==> src/rtl/hazard_pkg.sv <==
// Shared scoreboard entry type, forward-select encoding and default parameters for the hazard unit.
package hazard_pkg;

    localparam int REG_AW_DEF     = 5;
    localparam int NSTAGE_DEF     = 3;
    localparam int LOAD_STAGE_DEF = 2;
    localparam int BR_STAGE_DEF   = 2;

    // Scoreboard rd field is sized for register addresses up to 8 bits; narrower ones are zero-extended.
    localparam int SB_RD_W = 8;

    localparam int FWD_RF = 0;

    typedef struct packed {
        logic               valid;
        logic [SB_RD_W-1:0] rd;
        logic               regwrite;
        logic               memread;
    } sb_entry_t;

    localparam sb_entry_t SB_BUBBLE = '0;

endpackage

==> src/rtl/hazard_match.sv <==
// Purpose: compare one ID source address against one scoreboard entry.
// Latency: purely combinational.
// Backpressure: none; consumed by the hazard unit's stall/forward logic.
module hazard_match
    import hazard_pkg::*;
#(
    parameter int REG_AW = REG_AW_DEF
) (
    input  logic [REG_AW-1:0] src,
    input  logic              src_used,
    input  sb_entry_t         entry,
    output logic              hit,
    output logic              load_hit
);

    logic [SB_RD_W-1:0] src_ext;

    always_comb begin
        src_ext             = '0;
        src_ext[REG_AW-1:0] = src;
    end

    // x0 is hardwired, so it never creates a dependency.
    assign hit      = src_used && (src != '0) && entry.valid && entry.regwrite && (entry.rd == src_ext);
    assign load_hit = hit && entry.memread;

endmodule

==> src/rtl/hazard_unit_p.sv <==
// Purpose: pipeline hazard detection (load-use stall, redirect flush) and registered EX forward selects.
// Latency: stall/flush combinational from ID inputs; forward selects valid the cycle after ID acceptance.
// Backpressure: stall holds PC and IF/ID and bubbles EX; flush overrides stall.
module hazard_unit_p
    import hazard_pkg::*;
#(
    parameter int REG_AW     = REG_AW_DEF,
    parameter int NSTAGE     = NSTAGE_DEF,
    parameter int LOAD_STAGE = LOAD_STAGE_DEF,
    parameter int BR_STAGE   = BR_STAGE_DEF,
    parameter int SELW       = $clog2(NSTAGE)
) (
    input  logic              clk,
    input  logic              rstn,
    input  logic              id_valid,
    input  logic [REG_AW-1:0] id_rs1,
    input  logic [REG_AW-1:0] id_rs2,
    input  logic              id_rs1_used,
    input  logic              id_rs2_used,
    input  logic [REG_AW-1:0] id_rd,
    input  logic              id_regwrite,
    input  logic              id_memread,
    input  logic              br_taken,
    output logic              stall,
    output logic              flush,
    output logic [SELW-1:0]   fwd1_sel,
    output logic [SELW-1:0]   fwd2_sel,
    output logic [31:0]       stall_cnt,
    output logic [31:0]       flush_cnt
);

    function automatic logic [NSTAGE:1] load_mask();
        logic [NSTAGE:1] m;
        for (int k = 1; k <= NSTAGE; k++) m[k] = (k < LOAD_STAGE);
        return m;
    endfunction

    localparam logic [NSTAGE:1] LOAD_MASK = load_mask();

    // Smallest matching slot wins; the select names the producer's slot as seen while the consumer was in ID.
    // A producer only in the last slot is already written through the register file.
    function automatic logic [SELW-1:0] youngest(input logic [NSTAGE:1] h);
        logic [SELW-1:0] sel;
        sel = SELW'(FWD_RF);
        for (int k = NSTAGE; k >= 1; k--) begin
            if (h[k]) sel = (k == NSTAGE) ? SELW'(FWD_RF) : SELW'(k);
        end
        return sel;
    endfunction

    sb_entry_t       sb_q [1:NSTAGE];
    sb_entry_t       sb_d [1:NSTAGE];
    sb_entry_t       id_entry;
    logic [NSTAGE:1] hit1;
    logic [NSTAGE:1] hit2;
    logic [NSTAGE:1] lhit1;
    logic [NSTAGE:1] lhit2;
    logic            accept;

    for (genvar k = 1; k <= NSTAGE; k++) begin : g_match
        hazard_match #(.REG_AW(REG_AW)) u_match1 (
            .src      (id_rs1),
            .src_used (id_rs1_used),
            .entry    (sb_q[k]),
            .hit      (hit1[k]),
            .load_hit (lhit1[k])
        );
        hazard_match #(.REG_AW(REG_AW)) u_match2 (
            .src      (id_rs2),
            .src_used (id_rs2_used),
            .entry    (sb_q[k]),
            .hit      (hit2[k]),
            .load_hit (lhit2[k])
        );
    end

    assign flush  = br_taken && rstn;
    assign stall  = id_valid && !flush && (|((lhit1 | lhit2) & LOAD_MASK));
    assign accept = id_valid && !stall && !flush;

    always_comb begin
        id_entry                = SB_BUBBLE;
        id_entry.valid          = 1'b1;
        id_entry.rd[REG_AW-1:0] = id_rd;
        id_entry.regwrite       = id_regwrite;
        id_entry.memread        = id_memread;
    end

    // Flush kills everything younger than the branch in BR_STAGE; the branch itself moves on.
    always_comb begin
        sb_d[1] = accept ? id_entry : SB_BUBBLE;
        for (int k = 2; k <= NSTAGE; k++) begin
            sb_d[k] = (flush && (k <= BR_STAGE)) ? SB_BUBBLE : sb_q[k-1];
        end
    end

    always_ff @(posedge clk or negedge rstn) begin
        if (!rstn) begin
            for (int k = 1; k <= NSTAGE; k++) sb_q[k] <= SB_BUBBLE;
            fwd1_sel  <= SELW'(FWD_RF);
            fwd2_sel  <= SELW'(FWD_RF);
            stall_cnt <= '0;
            flush_cnt <= '0;
        end else begin
            sb_q      <= sb_d;
            fwd1_sel  <= accept ? youngest(hit1) : SELW'(FWD_RF);
            fwd2_sel  <= accept ? youngest(hit2) : SELW'(FWD_RF);
            stall_cnt <= stall_cnt + 32'(stall);
            flush_cnt <= flush_cnt + 32'(flush);
        end
    end

endmodule
==> config.mk <==
export PLATFORM = ihp-sg13g2
export DESIGN_NAME = hazard_unit_p
export DESIGN_NICKNAME = d
export VERILOG_FILES = /design/src/rtl/hazard_pkg.sv /design/src/rtl/hazard_match.sv /design/src/rtl/hazard_unit_p.sv
export SDC_FILE = /design/constraint.sdc
export NUM_CORES = 1
export LEC_CHECK = 0
export BUFFER_PORTS_ARGS = -buffer_cell sg13g2_buf_2
export CAP_MARGIN = 10
export CORE_UTILIZATION = 50
export CTS_BUF_LIST = sg13g2_buf_2
export DETAILED_ROUTE_END_ITERATION = 7
export HOLD_SLACK_MARGIN = 0.08
export PLACE_DENSITY = 0.75
export SETUP_SLACK_MARGIN = 0.5
export SLEW_MARGIN = 20
export SYNTH_ARGS = -nofsm -noshare
export SYNTH_HDL_FRONTEND = slang
export SYNTH_HIERARCHICAL = 1
export SYNTH_SLANG_ARGS = --single-unit
export TNS_END_PERCENT = 20
==> constraint.sdc <==
create_clock -name clk -period 3.4 [get_ports clk]
set_input_delay 0.34 -clock clk [delete_from_list [all_inputs] [get_ports clk]]
set_output_delay 0.34 -clock clk [all_outputs]
set_load 0.05 [all_outputs]
==> results of run 1 <==
-- power by group through the flow --
| stage | sequential (uW) | clock [uW] | combinational (uW) |
|---|---|---|---|
| after floorplan | 1460 | 0 | 42.6 |
| after global placement | 1410 | 0 | 155 |
| after detailed placement | 1410 | 0 | 158 |
| after CTS | 1390 | 330 | 158 |
| after global routing | 1390 | 366 | 167 |
| final | 1390 | 324 | 156 |
-- stage by stage --
step	hold WS, ps	worst slack [ps]
CTS	134	1460
global route	95.7	1200
floorplan	265	1710
global placement	270	1360
detailed placement	273	1280
finish	149	1450
-- metal layers --
layer   vias to the layer above  part of all wire (%)  global-route usage [%]  wire length, microns
Metal4                        0                   1.7                       0                   220
Metal5                        -                     0                       0                     0
Metal3                       52                    45                    12.2                  5920
Metal1                     1602                     -                       -                     -
Metal2                     1370                    53                    18.9                  7060
-- worst max-delay path, cell delays in order (launching register included) --
cell and delay (ps):
dfrbpq_1 230, xnor2_1 110, nand4_1 180, nor4_1 190
or2_1 170, nand4_1 250, buf_1 170, buf_1 170
nor4_1 230, xor2_1 140
-- layout make-up --
cell class / count / area (sq um) / share of cell area [%]
clock buffers: 17 / 154 / 1.83
clock inverters: 13 / 70.8 / 0.841
inverters: 10 / 54.4 / 0.647
multi-input cells: 261 / 2980 / 35.5
flip-flops and latches: 83 / 4070 / 48.3
tie cells: 12 / 87.1 / 1.04
repair buffers: 114 / 994 / 11.8
-- final timing paths --
check	endpoint	slack [ps]
max	stall_cnt[30]$_DFF_PN0_	1450
min	sb_q[24]$_DFF_PN0_	150
max reg2reg	stall_cnt[30]$_DFF_PN0_	1450
min reg2reg	flush_cnt[31]$_DFF_PN0_	290
max in group asynchronous	sb_q[28]$_DFF_PN0_	1770
min in group asynchronous	flush_cnt[1]$_DFF_PN0_	220
-- registers in the layout (all words and copies together) (netlist names) --
name and flops:
flush_cnt 32, fwd1_sel 2, fwd2_sel 2, sb_d 7, sb_q 8, stall_cnt 32
==> results_dict.tcl, run 1 <==
set metrics [dict create \
    hold_violations 0 \
    dp.final_hpwl_mm 10.4 \
    maxSlewViolCount 0 \
    viasPerCell 5.93 \
    numCtsBuffers 17 \
    final_cell_mix "109 x buf_2, 83 x dfrbpq_1, 53 x xnor2_1, 28 x nand4_1" \
    cp.arrival_ps 2170 \
    dieArea_sq_um 24100 \
    dr_total_vias 3024 \
    total_power_uw 1870 \
    p_switching_uw 351 \
    swShare_pct 18.8 \
    worst_pin_slew_ps 438 \
    min_path_cells 2 \
    fp.dieH_microns 155 \
    diodes 0 \
    wl_mm 13.2 \
    drtIter0Drc 210 \
    worstSetupPathType "reg -> reg" \
    post-cts-setup-buffer-count 0 \
    setup.worst_path.start_class "flop" \
    ant_nets 0 \
    seqPwrFrac_pct 74.3 \
    p_comb_share_pct 8.4 \
    min_from "id_rd[0]" \
    status "finished, violations left" \
    tns_ps 0 \
    area_delta_synth_final_pct 16.4 \
    cp-end-kind "flop" \
    hold_class "in -> reg" \
    violations "fanout limit" \
    skew_ps 10.5 \
    synth_warnings 7 \
    fin_cells 510 \
    min_period_ps 1950 \
    powerDensity_nw_per_um2 222 \
    initial_core_util_pct 51.6 \
    numClockSinks 83 \
    die_x_microns 155 \
    nNetsFinal 522 \
    cts_tree "done" \
    firstDrtPassIters 4 \
    insertion_delay_ps 340 \
    drive_gt1_share_pct 23.7 \
    utilization_pct 60.1 \
    io_buffer_count 92 \
    p_int_uw 1520 \
    drc 0 \
    h-tree-depth 4 \
    synth.avg_cell_area_sq_um 19.5 \
    final_common_cell "buf_2" \
    clkPwrFrac_pct 17.3 \
    gp_congestion 0.506 \
    placed_cells 480 \
    wire_per_inst_microns 25.9 \
    irDropWorstVdd_mv 2.30 \
    crit_start "sb_q[24]$_DFF_PN0_" \
    ctsHoldBuffers 0 \
    cp.required_ps 3620 \
    slew_headroom_pct 82.5 \
    ctsResizeCount 0 \
    clkTransAtPathRegs_ps 70 \
    placed_area_sq_um 8190 \
    clock_path_buffers 2 \
    maxCapViolations 0 \
    finish.instance_area_sq_um 8410 \
    reg2reg_depth 9 \
    clock.fmax_mhz 514 \
    grt_overflow 0 \
    tapCellCount 0 \
    grt_antenna_before_repair 0 \
    rsz0062_at_grt "no" \
    cts-root-buf "buf_2" \
    grt_max_degree 17 \
    coreArea_sq_um 14000 \
    grt_pass1_wl_mm 20.9 \
    grt_pass1_vias 3157 \
    nFillCells 738 \
    syn_area_sq_um 7230 \
    crit_fanout 8 \
    setup_viol 0 \
    p_leak_uw 0.387 \
    finalCritPeriodShare_pct 57.2 \
    row_count 31 \
    grt_use_total_pct 7.58 \
    synth_cells 370 \
    drv_fanout 1 \
    io_pins 93 \
    reg2reg_from "sb_q[24]$_DFF_PN0_" \
]
Note: power is estimated with default switching activity, not from simulation.
==> inputs of run 2 (changes only) <==
--- a/config.mk
+++ b/config.mk
@@ -11,7 +11,7 @@
 export CTS_BUF_LIST = sg13g2_buf_2
 export DETAILED_ROUTE_END_ITERATION = 7
 export HOLD_SLACK_MARGIN = 0.08
-export PLACE_DENSITY = 0.75
+export PLACE_DENSITY = 0.78
 export SETUP_SLACK_MARGIN = 0.5
 export SLEW_MARGIN = 20
 export SYNTH_ARGS = -nofsm -noshare
==> constraint.sdc (replaced) <==
create_clock -name clk -period 1.7 [get_ports clk]
set_input_delay 0.17 -clock clk [delete_from_list [all_inputs] [get_ports clk]]
set_output_delay 0.17 -clock clk [all_outputs]
set_load 0.05 [all_outputs]
==> run 2 against run 1 <==
Compared with the run above: the run still ends with fanout limit unresolved; combinational power increased by 110%; clock skew increased by 4.7 ps; clock-buffer cell count increased by 2; hold slack got worse by 14 ps; critical endpoint is now stall_cnt[18]$_DFF_PN0_; largest cell class unchanged.
==> results_dict.tcl, run 2 (synthesis results as in run 1) <==
set metrics [dict create \
    reg2reg_from "sb_q[26]$_DFF_PN0_" \
    clock.fmax_mhz 623 \
    area_delta_synth_final_pct 25.7 \
    rrSetupSlack_ps 90 \
    nNetsFinal 553 \
    status "finished, violations left" \
    clock_path_buffers 2 \
    io_buffer_count 92 \
    grt_pass1_wl_mm 20.0 \
    numClockSinks 83 \
    metal3_usage_pct 11.2 \
    cp.required_ps 1910 \
    largestRegisters "flush_cnt x32, stall_cnt x32, sb_q x8" \
    critPathTopFamily "simple AND/OR/NAND/NOR gates" \
    clkTransAtPathRegs_ps 80 \
    skew_ps 15.2 \
    tapCellCount 0 \
    grt_use_total_pct 7.32 \
    worst_pin_slew_ps 370 \
    wire_per_inst_microns 24.2 \
    hold_violations 0 \
    maxCapViolations 0 \
    min_path_cells 4 \
    initial_core_util_pct 51.6 \
    critical-path-max-stage-delay_ps 220 \
    crit_path_frequent_cell "nand4_1" \
    drtIter0Drc 222 \
    dp.final_hpwl_mm 9.97 \
    grt-busiest-layer "Metal2" \
    drive_gt1_share_pct 28.4 \
    firstDrtPassIters 4 \
    dieArea_sq_um 24100 \
    maxSlewViolCount 0 \
    h-tree-depth 4 \
    gp_congestion 0.506 \
    numCtsBuffers 17 \
    placed_cells 485 \
    p_leak_uw 0.362 \
    wl_mm 13.2 \
    drv_fanout 1 \
    rsz0062_at_grt "yes" \
    irDropWorstVdd_mv 4.13 \
    min_period_ps 1610 \
    timing.rr.end "stall_cnt[18]$_DFF_PN0_" \
    fp.dieH_microns 155 \
    use_metal2_pct 18.8 \
    placed_area_sq_um 8370 \
    fin_cells 543 \
    row_count 31 \
    cp-end-kind "flop" \
    hold_slack_ps 135 \
    die_x_microns 155 \
    diodes 0 \
    setup.worst_path.start_class "flop" \
    finalCritPeriodShare_pct 94.4 \
    worstSetupPathType "reg -> reg" \
    io_pins 93 \
    cts_tree "done" \
    grt_pass1_vias 3122 \
    finish.instance_area_sq_um 9080 \
    tns_ps 0 \
    grt_antenna_before_repair 0 \
    reg2reg_depth 10 \
    crit_fanout 6 \
    utilization_pct 64.9 \
    grt_overflow 0 \
    dr_total_vias 3085 \
    setup_viol 0 \
    final_cell_mix "112 x buf_2, 80 x dfrbpq_1, 53 x xnor2_1, 36 x buf_1, 28 x nand4_1" \
    hold_class "in -> reg" \
    ant_nets 0 \
    powerDensity_nw_per_um2 416 \
    coreArea_sq_um 14000 \
    crit_chain "xnor2_1, nand4_1, nor4_1, or2_1, nand4_1, buf_4, buf_1, buf_8, nor4_2, xor2_1" \
    cts-root-buf "buf_2" \
    violations "fanout limit" \
    crit_path_top_delay_cell "dfrbpq_2" \
    min_from "br_taken" \
    grt_max_degree 17 \
    cp.arrival_ps 1820 \
    drc 0 \
    viasPerCell 5.68 \
    insertion_delay_ps 340 \
    slew_headroom_pct 85.2 \
    use_metal4_pct 0.152 \
    final_common_cell "buf_2" \
    min_to "flush_cnt[12]$_DFF_PN0_" \
    path_buf_inv 3 \
]
## run 2: worst max-delay path by stage
| stage | from | endpoint | cells after the start |
|---|---|---|---|
| 4_1_cts | sb_q[26]$_DFF_PN0_ | stall | 6 |
| 3_3_place_gp | id_rs2[2] | stall_cnt[23]$_DFF_PN0_ | 10 |
| 2_1_floorplan | sb_q[26]$_DFF_PN0_ | stall_cnt[21]$_DFF_PN0_ | 10 |
| 5_1_grt | sb_q[26]$_DFF_PN0_ | stall_cnt[21]$_DFF_PN0_ | 10 |
| 3_5_place_dp | id_rs1[2] | stall_cnt[31]$_DFF_PN0_ | 10 |
| 6_report | sb_q[26]$_DFF_PN0_ | stall_cnt[18]$_DFF_PN0_ | 10 |
## run 2: final cells by class
type / instances / area [sq um]
clock buffer: 19 / 172
clock inverter: 13 / 70.8
tie: 12 / 87.1
sequential: 83 / 4070
multi-input combinational: 261 / 3180
fill: 677 / 4920
timing repair buffer: 145 / 1450
inverter: 10 / 54.4
## run 2: repair_timing
| action | 4_1_cts | 5_1_grt |
|---|---|---|
| endpoints found under the hold margin | 10 | 0 |
| setup buffers | 5 | 12 |
| pin swaps | 1 | 15 |
| setup endpoints to repair | 55 | 64 |
| hold buffers | 9 | 0 |
| gates resized for setup | 8 | 16 |
## run 2: through the flow
stage	power [uW]	worst slack, ps
finish	3780	94.9
global placement	3130	105
detailed placement	3140	39.9
CTS	3790	153
floorplan	3000	301
global route	3900	-3.66
## run 2: worst reg2reg max path, stage by stage (launching register included)
cell and delay, ps:
dfrbpq_2 220, xnor2_1 90, nand4_1 160, nor4_1 150, or2_1 140, nand4_1 100, buf_4 130, buf_1 90
buf_8 80, nor4_2 180, xor2_1 160
## run 2: layer usage
metal / wire length, microns / vias to the layer above
Metal3: 5390 / 61
Metal5: 0 / -
Metal2: 7490 / 1356
Metal4: 277 / 0
Metal1: - / 1668
## run 2: where the power goes
| group | total [uW] | switching [uW] | internal [uW] |
|---|---|---|---|
| Clock | 685 | 445 | 240 |
| Combinational | 326 | 207 | 119 |
| Sequential | 2770 | 64.0 | 2710 |
==> inputs of run 3 (changes only) <==
--- a/config.mk
+++ b/config.mk
@@ -12,7 +12,7 @@
 export DETAILED_ROUTE_END_ITERATION = 7
 export HOLD_SLACK_MARGIN = 0.08
 export PLACE_DENSITY = 0.78
-export SETUP_SLACK_MARGIN = 0.5
+export SETUP_SLACK_MARGIN = 0.2
 export SLEW_MARGIN = 20
 export SYNTH_ARGS = -nofsm -noshare
 export SYNTH_HDL_FRONTEND = slang
==> run 3 against run 2 <==
Compared with the run above: the flow still finishes with violations (fanout limit); largest cell class unchanged; non-clock buffer count up 7; largest power group unchanged; worst setup slack worse by 53 ps; design area down 0.40%; final cell count up 0.92%; register-to-register slack worse by 50 ps.
==> results_dict.tcl, run 3 (synthesis results as in run 1) <==
set metrics [dict create \
    min_period_ps 1660 \
    total_power_uw 3770 \
    grt_pass1_wl_mm 22.2 \
    rsz0062_at_grt "yes" \
    violations "fanout limit" \
    finalCritPeriodShare_pct 97.5 \
    clkTransAtPathRegs_ps 70 \
    dpl_worst_slack_ps 51.9 \
    grt_pass1_vias 3329 \
    grt_use_total_pct 8.11 \
    placed_area_sq_um 8380 \
    numClockSinks 83 \
    largestRegisters "flush_cnt x32, stall_cnt x32, sb_q x8" \
    fin_ws_ps 42.0 \
    status "finished, violations left" \
    reg2reg_from "sb_q[26]$_DFF_PN0_" \
    dp.final_hpwl_mm 10.4 \
    drv_fanout 1 \
    min_to "fwd1_sel[1]$_DFF_PN0_" \
    viasPerCell 5.81 \
    grt_max_degree 17 \
    grt_antenna_before_repair 0 \
    insertion_delay_ps 330 \
    drtIter0Drc 169 \
    drc 0 \
    setup.worst_path.start_class "flop" \
    fp.dieH_microns 155 \
    clock_path_buffers 2 \
    maxCapViolations 0 \
    hold_class "in -> reg" \
    worstSetupPathType "reg -> reg" \
    firstDrtPassIters 4 \
    cts_tree "done" \
    grt_overflow 0 \
    min_path_cells 5 \
    maxSlewViolCount 0 \
    drive_gt1_share_pct 29.2 \
    wl_mm 13.9 \
    tapCellCount 0 \
    crit_fanout 3 \
    final_cell_mix "117 x buf_2, 78 x dfrbpq_1, 53 x xnor2_1, 40 x buf_1, 28 x nand4_1" \
    io_pins 93 \
    ant_nets 0 \
    gp_congestion 0.510 \
    cp-end-kind "flop" \
    coreArea_sq_um 14000 \
    diodes 0 \
    min_from "id_rs1[4]" \
    h-tree-depth 4 \
    worst_pin_slew_ps 429 \
    skew_ps 8.50 \
    p_leak_uw 0.359 \
    die_x_microns 155 \
    cts-root-buf "buf_2" \
    setup_viol 0 \
    powerDensity_nw_per_um2 416 \
    reg2reg_depth 16 \
    io_buffer_count 92 \
    final_common_cell "buf_2" \
    rrSetupSlack_ps 40 \
    irDropWorstVdd_mv 5.46 \
    cp.required_ps 1920 \
    dr_total_vias 3184 \
    nFillCells 697 \
    hold_slack_ps 153 \
    dieArea_sq_um 24100 \
    hold_violations 0 \
    wire_per_inst_microns 25.4 \
    area_delta_synth_final_pct 25.2 \
    cp.arrival_ps 1870 \
    clock.fmax_mhz 603 \
    slew_headroom_pct 82.9 \
    row_count 31 \
    finish.instance_area_sq_um 9050 \
    numCtsBuffers 17 \
    initial_core_util_pct 51.6 \
    nNetsFinal 560 \
    timing.rr.end "fwd2_sel[0]$_DFF_PN0_" \
]
run 3: routing by layer:
layer | vias up | wire, microns | GRT usage [%] | share of wire, %
Metal1 | 1683 | - | - | -
Metal2 | 1447 | 8130 | 22.1 | 58
Metal3 | 54 | 5620 | 11.6 | 40
Metal4 | 0 | 194 | 0 | 1.4
Metal5 | - | 0 | 0 | 0
run 3: worst max path at each step:
stage / from / end / slack [ps] / cells after the start
finish: sb_q[26]$_DFF_PN0_ / fwd2_sel[0]$_DFF_PN0_ / 40 / 16
global route: sb_q[26]$_DFF_PN0_ / fwd2_sel[0]$_DFF_PN0_ / -80 / 16
CTS: sb_q[26]$_DFF_PN0_ / stall / 140 / 7
detailed placement: id_rs2[2] / stall_cnt[4]$_DFF_PN0_ / 50 / 9
global placement: id_rs2[2] / stall_cnt[31]$_DFF_PN0_ / 80 / 10
floorplan: sb_q[26]$_DFF_PN0_ / stall_cnt[26]$_DFF_PN0_ / 200 / 10
run 3: per-stage QoR:
step / utilization (%) / cells / TNS [ps]
2_1_floorplan: - / 381 / 0
3_3_place_gp: 59.8 / 487 / 0
3_5_place_dp: 59.8 / 487 / 0
4_1_cts: 63.9 / 543 / 0
5_1_grt: 64.6 / 548 / -154
6_report: 64.6 / 548 / 0
run 3: critical path, stage by stage, from the launching register on:
cell and delay (ps):
dfrbpq_2 210, xnor2_1 90, nand4_1 160, buf_1 110, buf_1 70, buf_2 70, buf_1 60, buf_1 60
buf_1 60, buf_1 60, buf_1 60, buf_1 70, buf_1 70, buf_1 70, buf_2 70, nor4_2 150
and2_1 130
run 3: timing repair:
action | 4_1_cts | 5_1_grt
endpoints found under the setup margin | 30 | 55
gates resized for setup | 14 | 14
setup buffers | 18 | 5
pin swaps | 6 | 31
hold endpoints to repair | 9 | 0
hold buffers | 8 | 0
run 3: area by class of cell:
type                    count  area [sq um]  area share, %
clock buffers              17           154           1.70
flip-flops and latches     83          4080           45.0
clock inverters            13          70.8          0.782
multi-input cells         261          3200           35.4
inverters                  10          54.4          0.602
repair buffers            152          1400           15.5
tie cells                  12          87.1          0.963
run 3: power by group:
part | switching [uW] | internal [uW] | total (uW)
Sequential | 62.2 | 2710 | 2770
Combinational | 212 | 121 | 333
Clock | 442 | 218 | 660
Total | 716 | 3050 | 3770
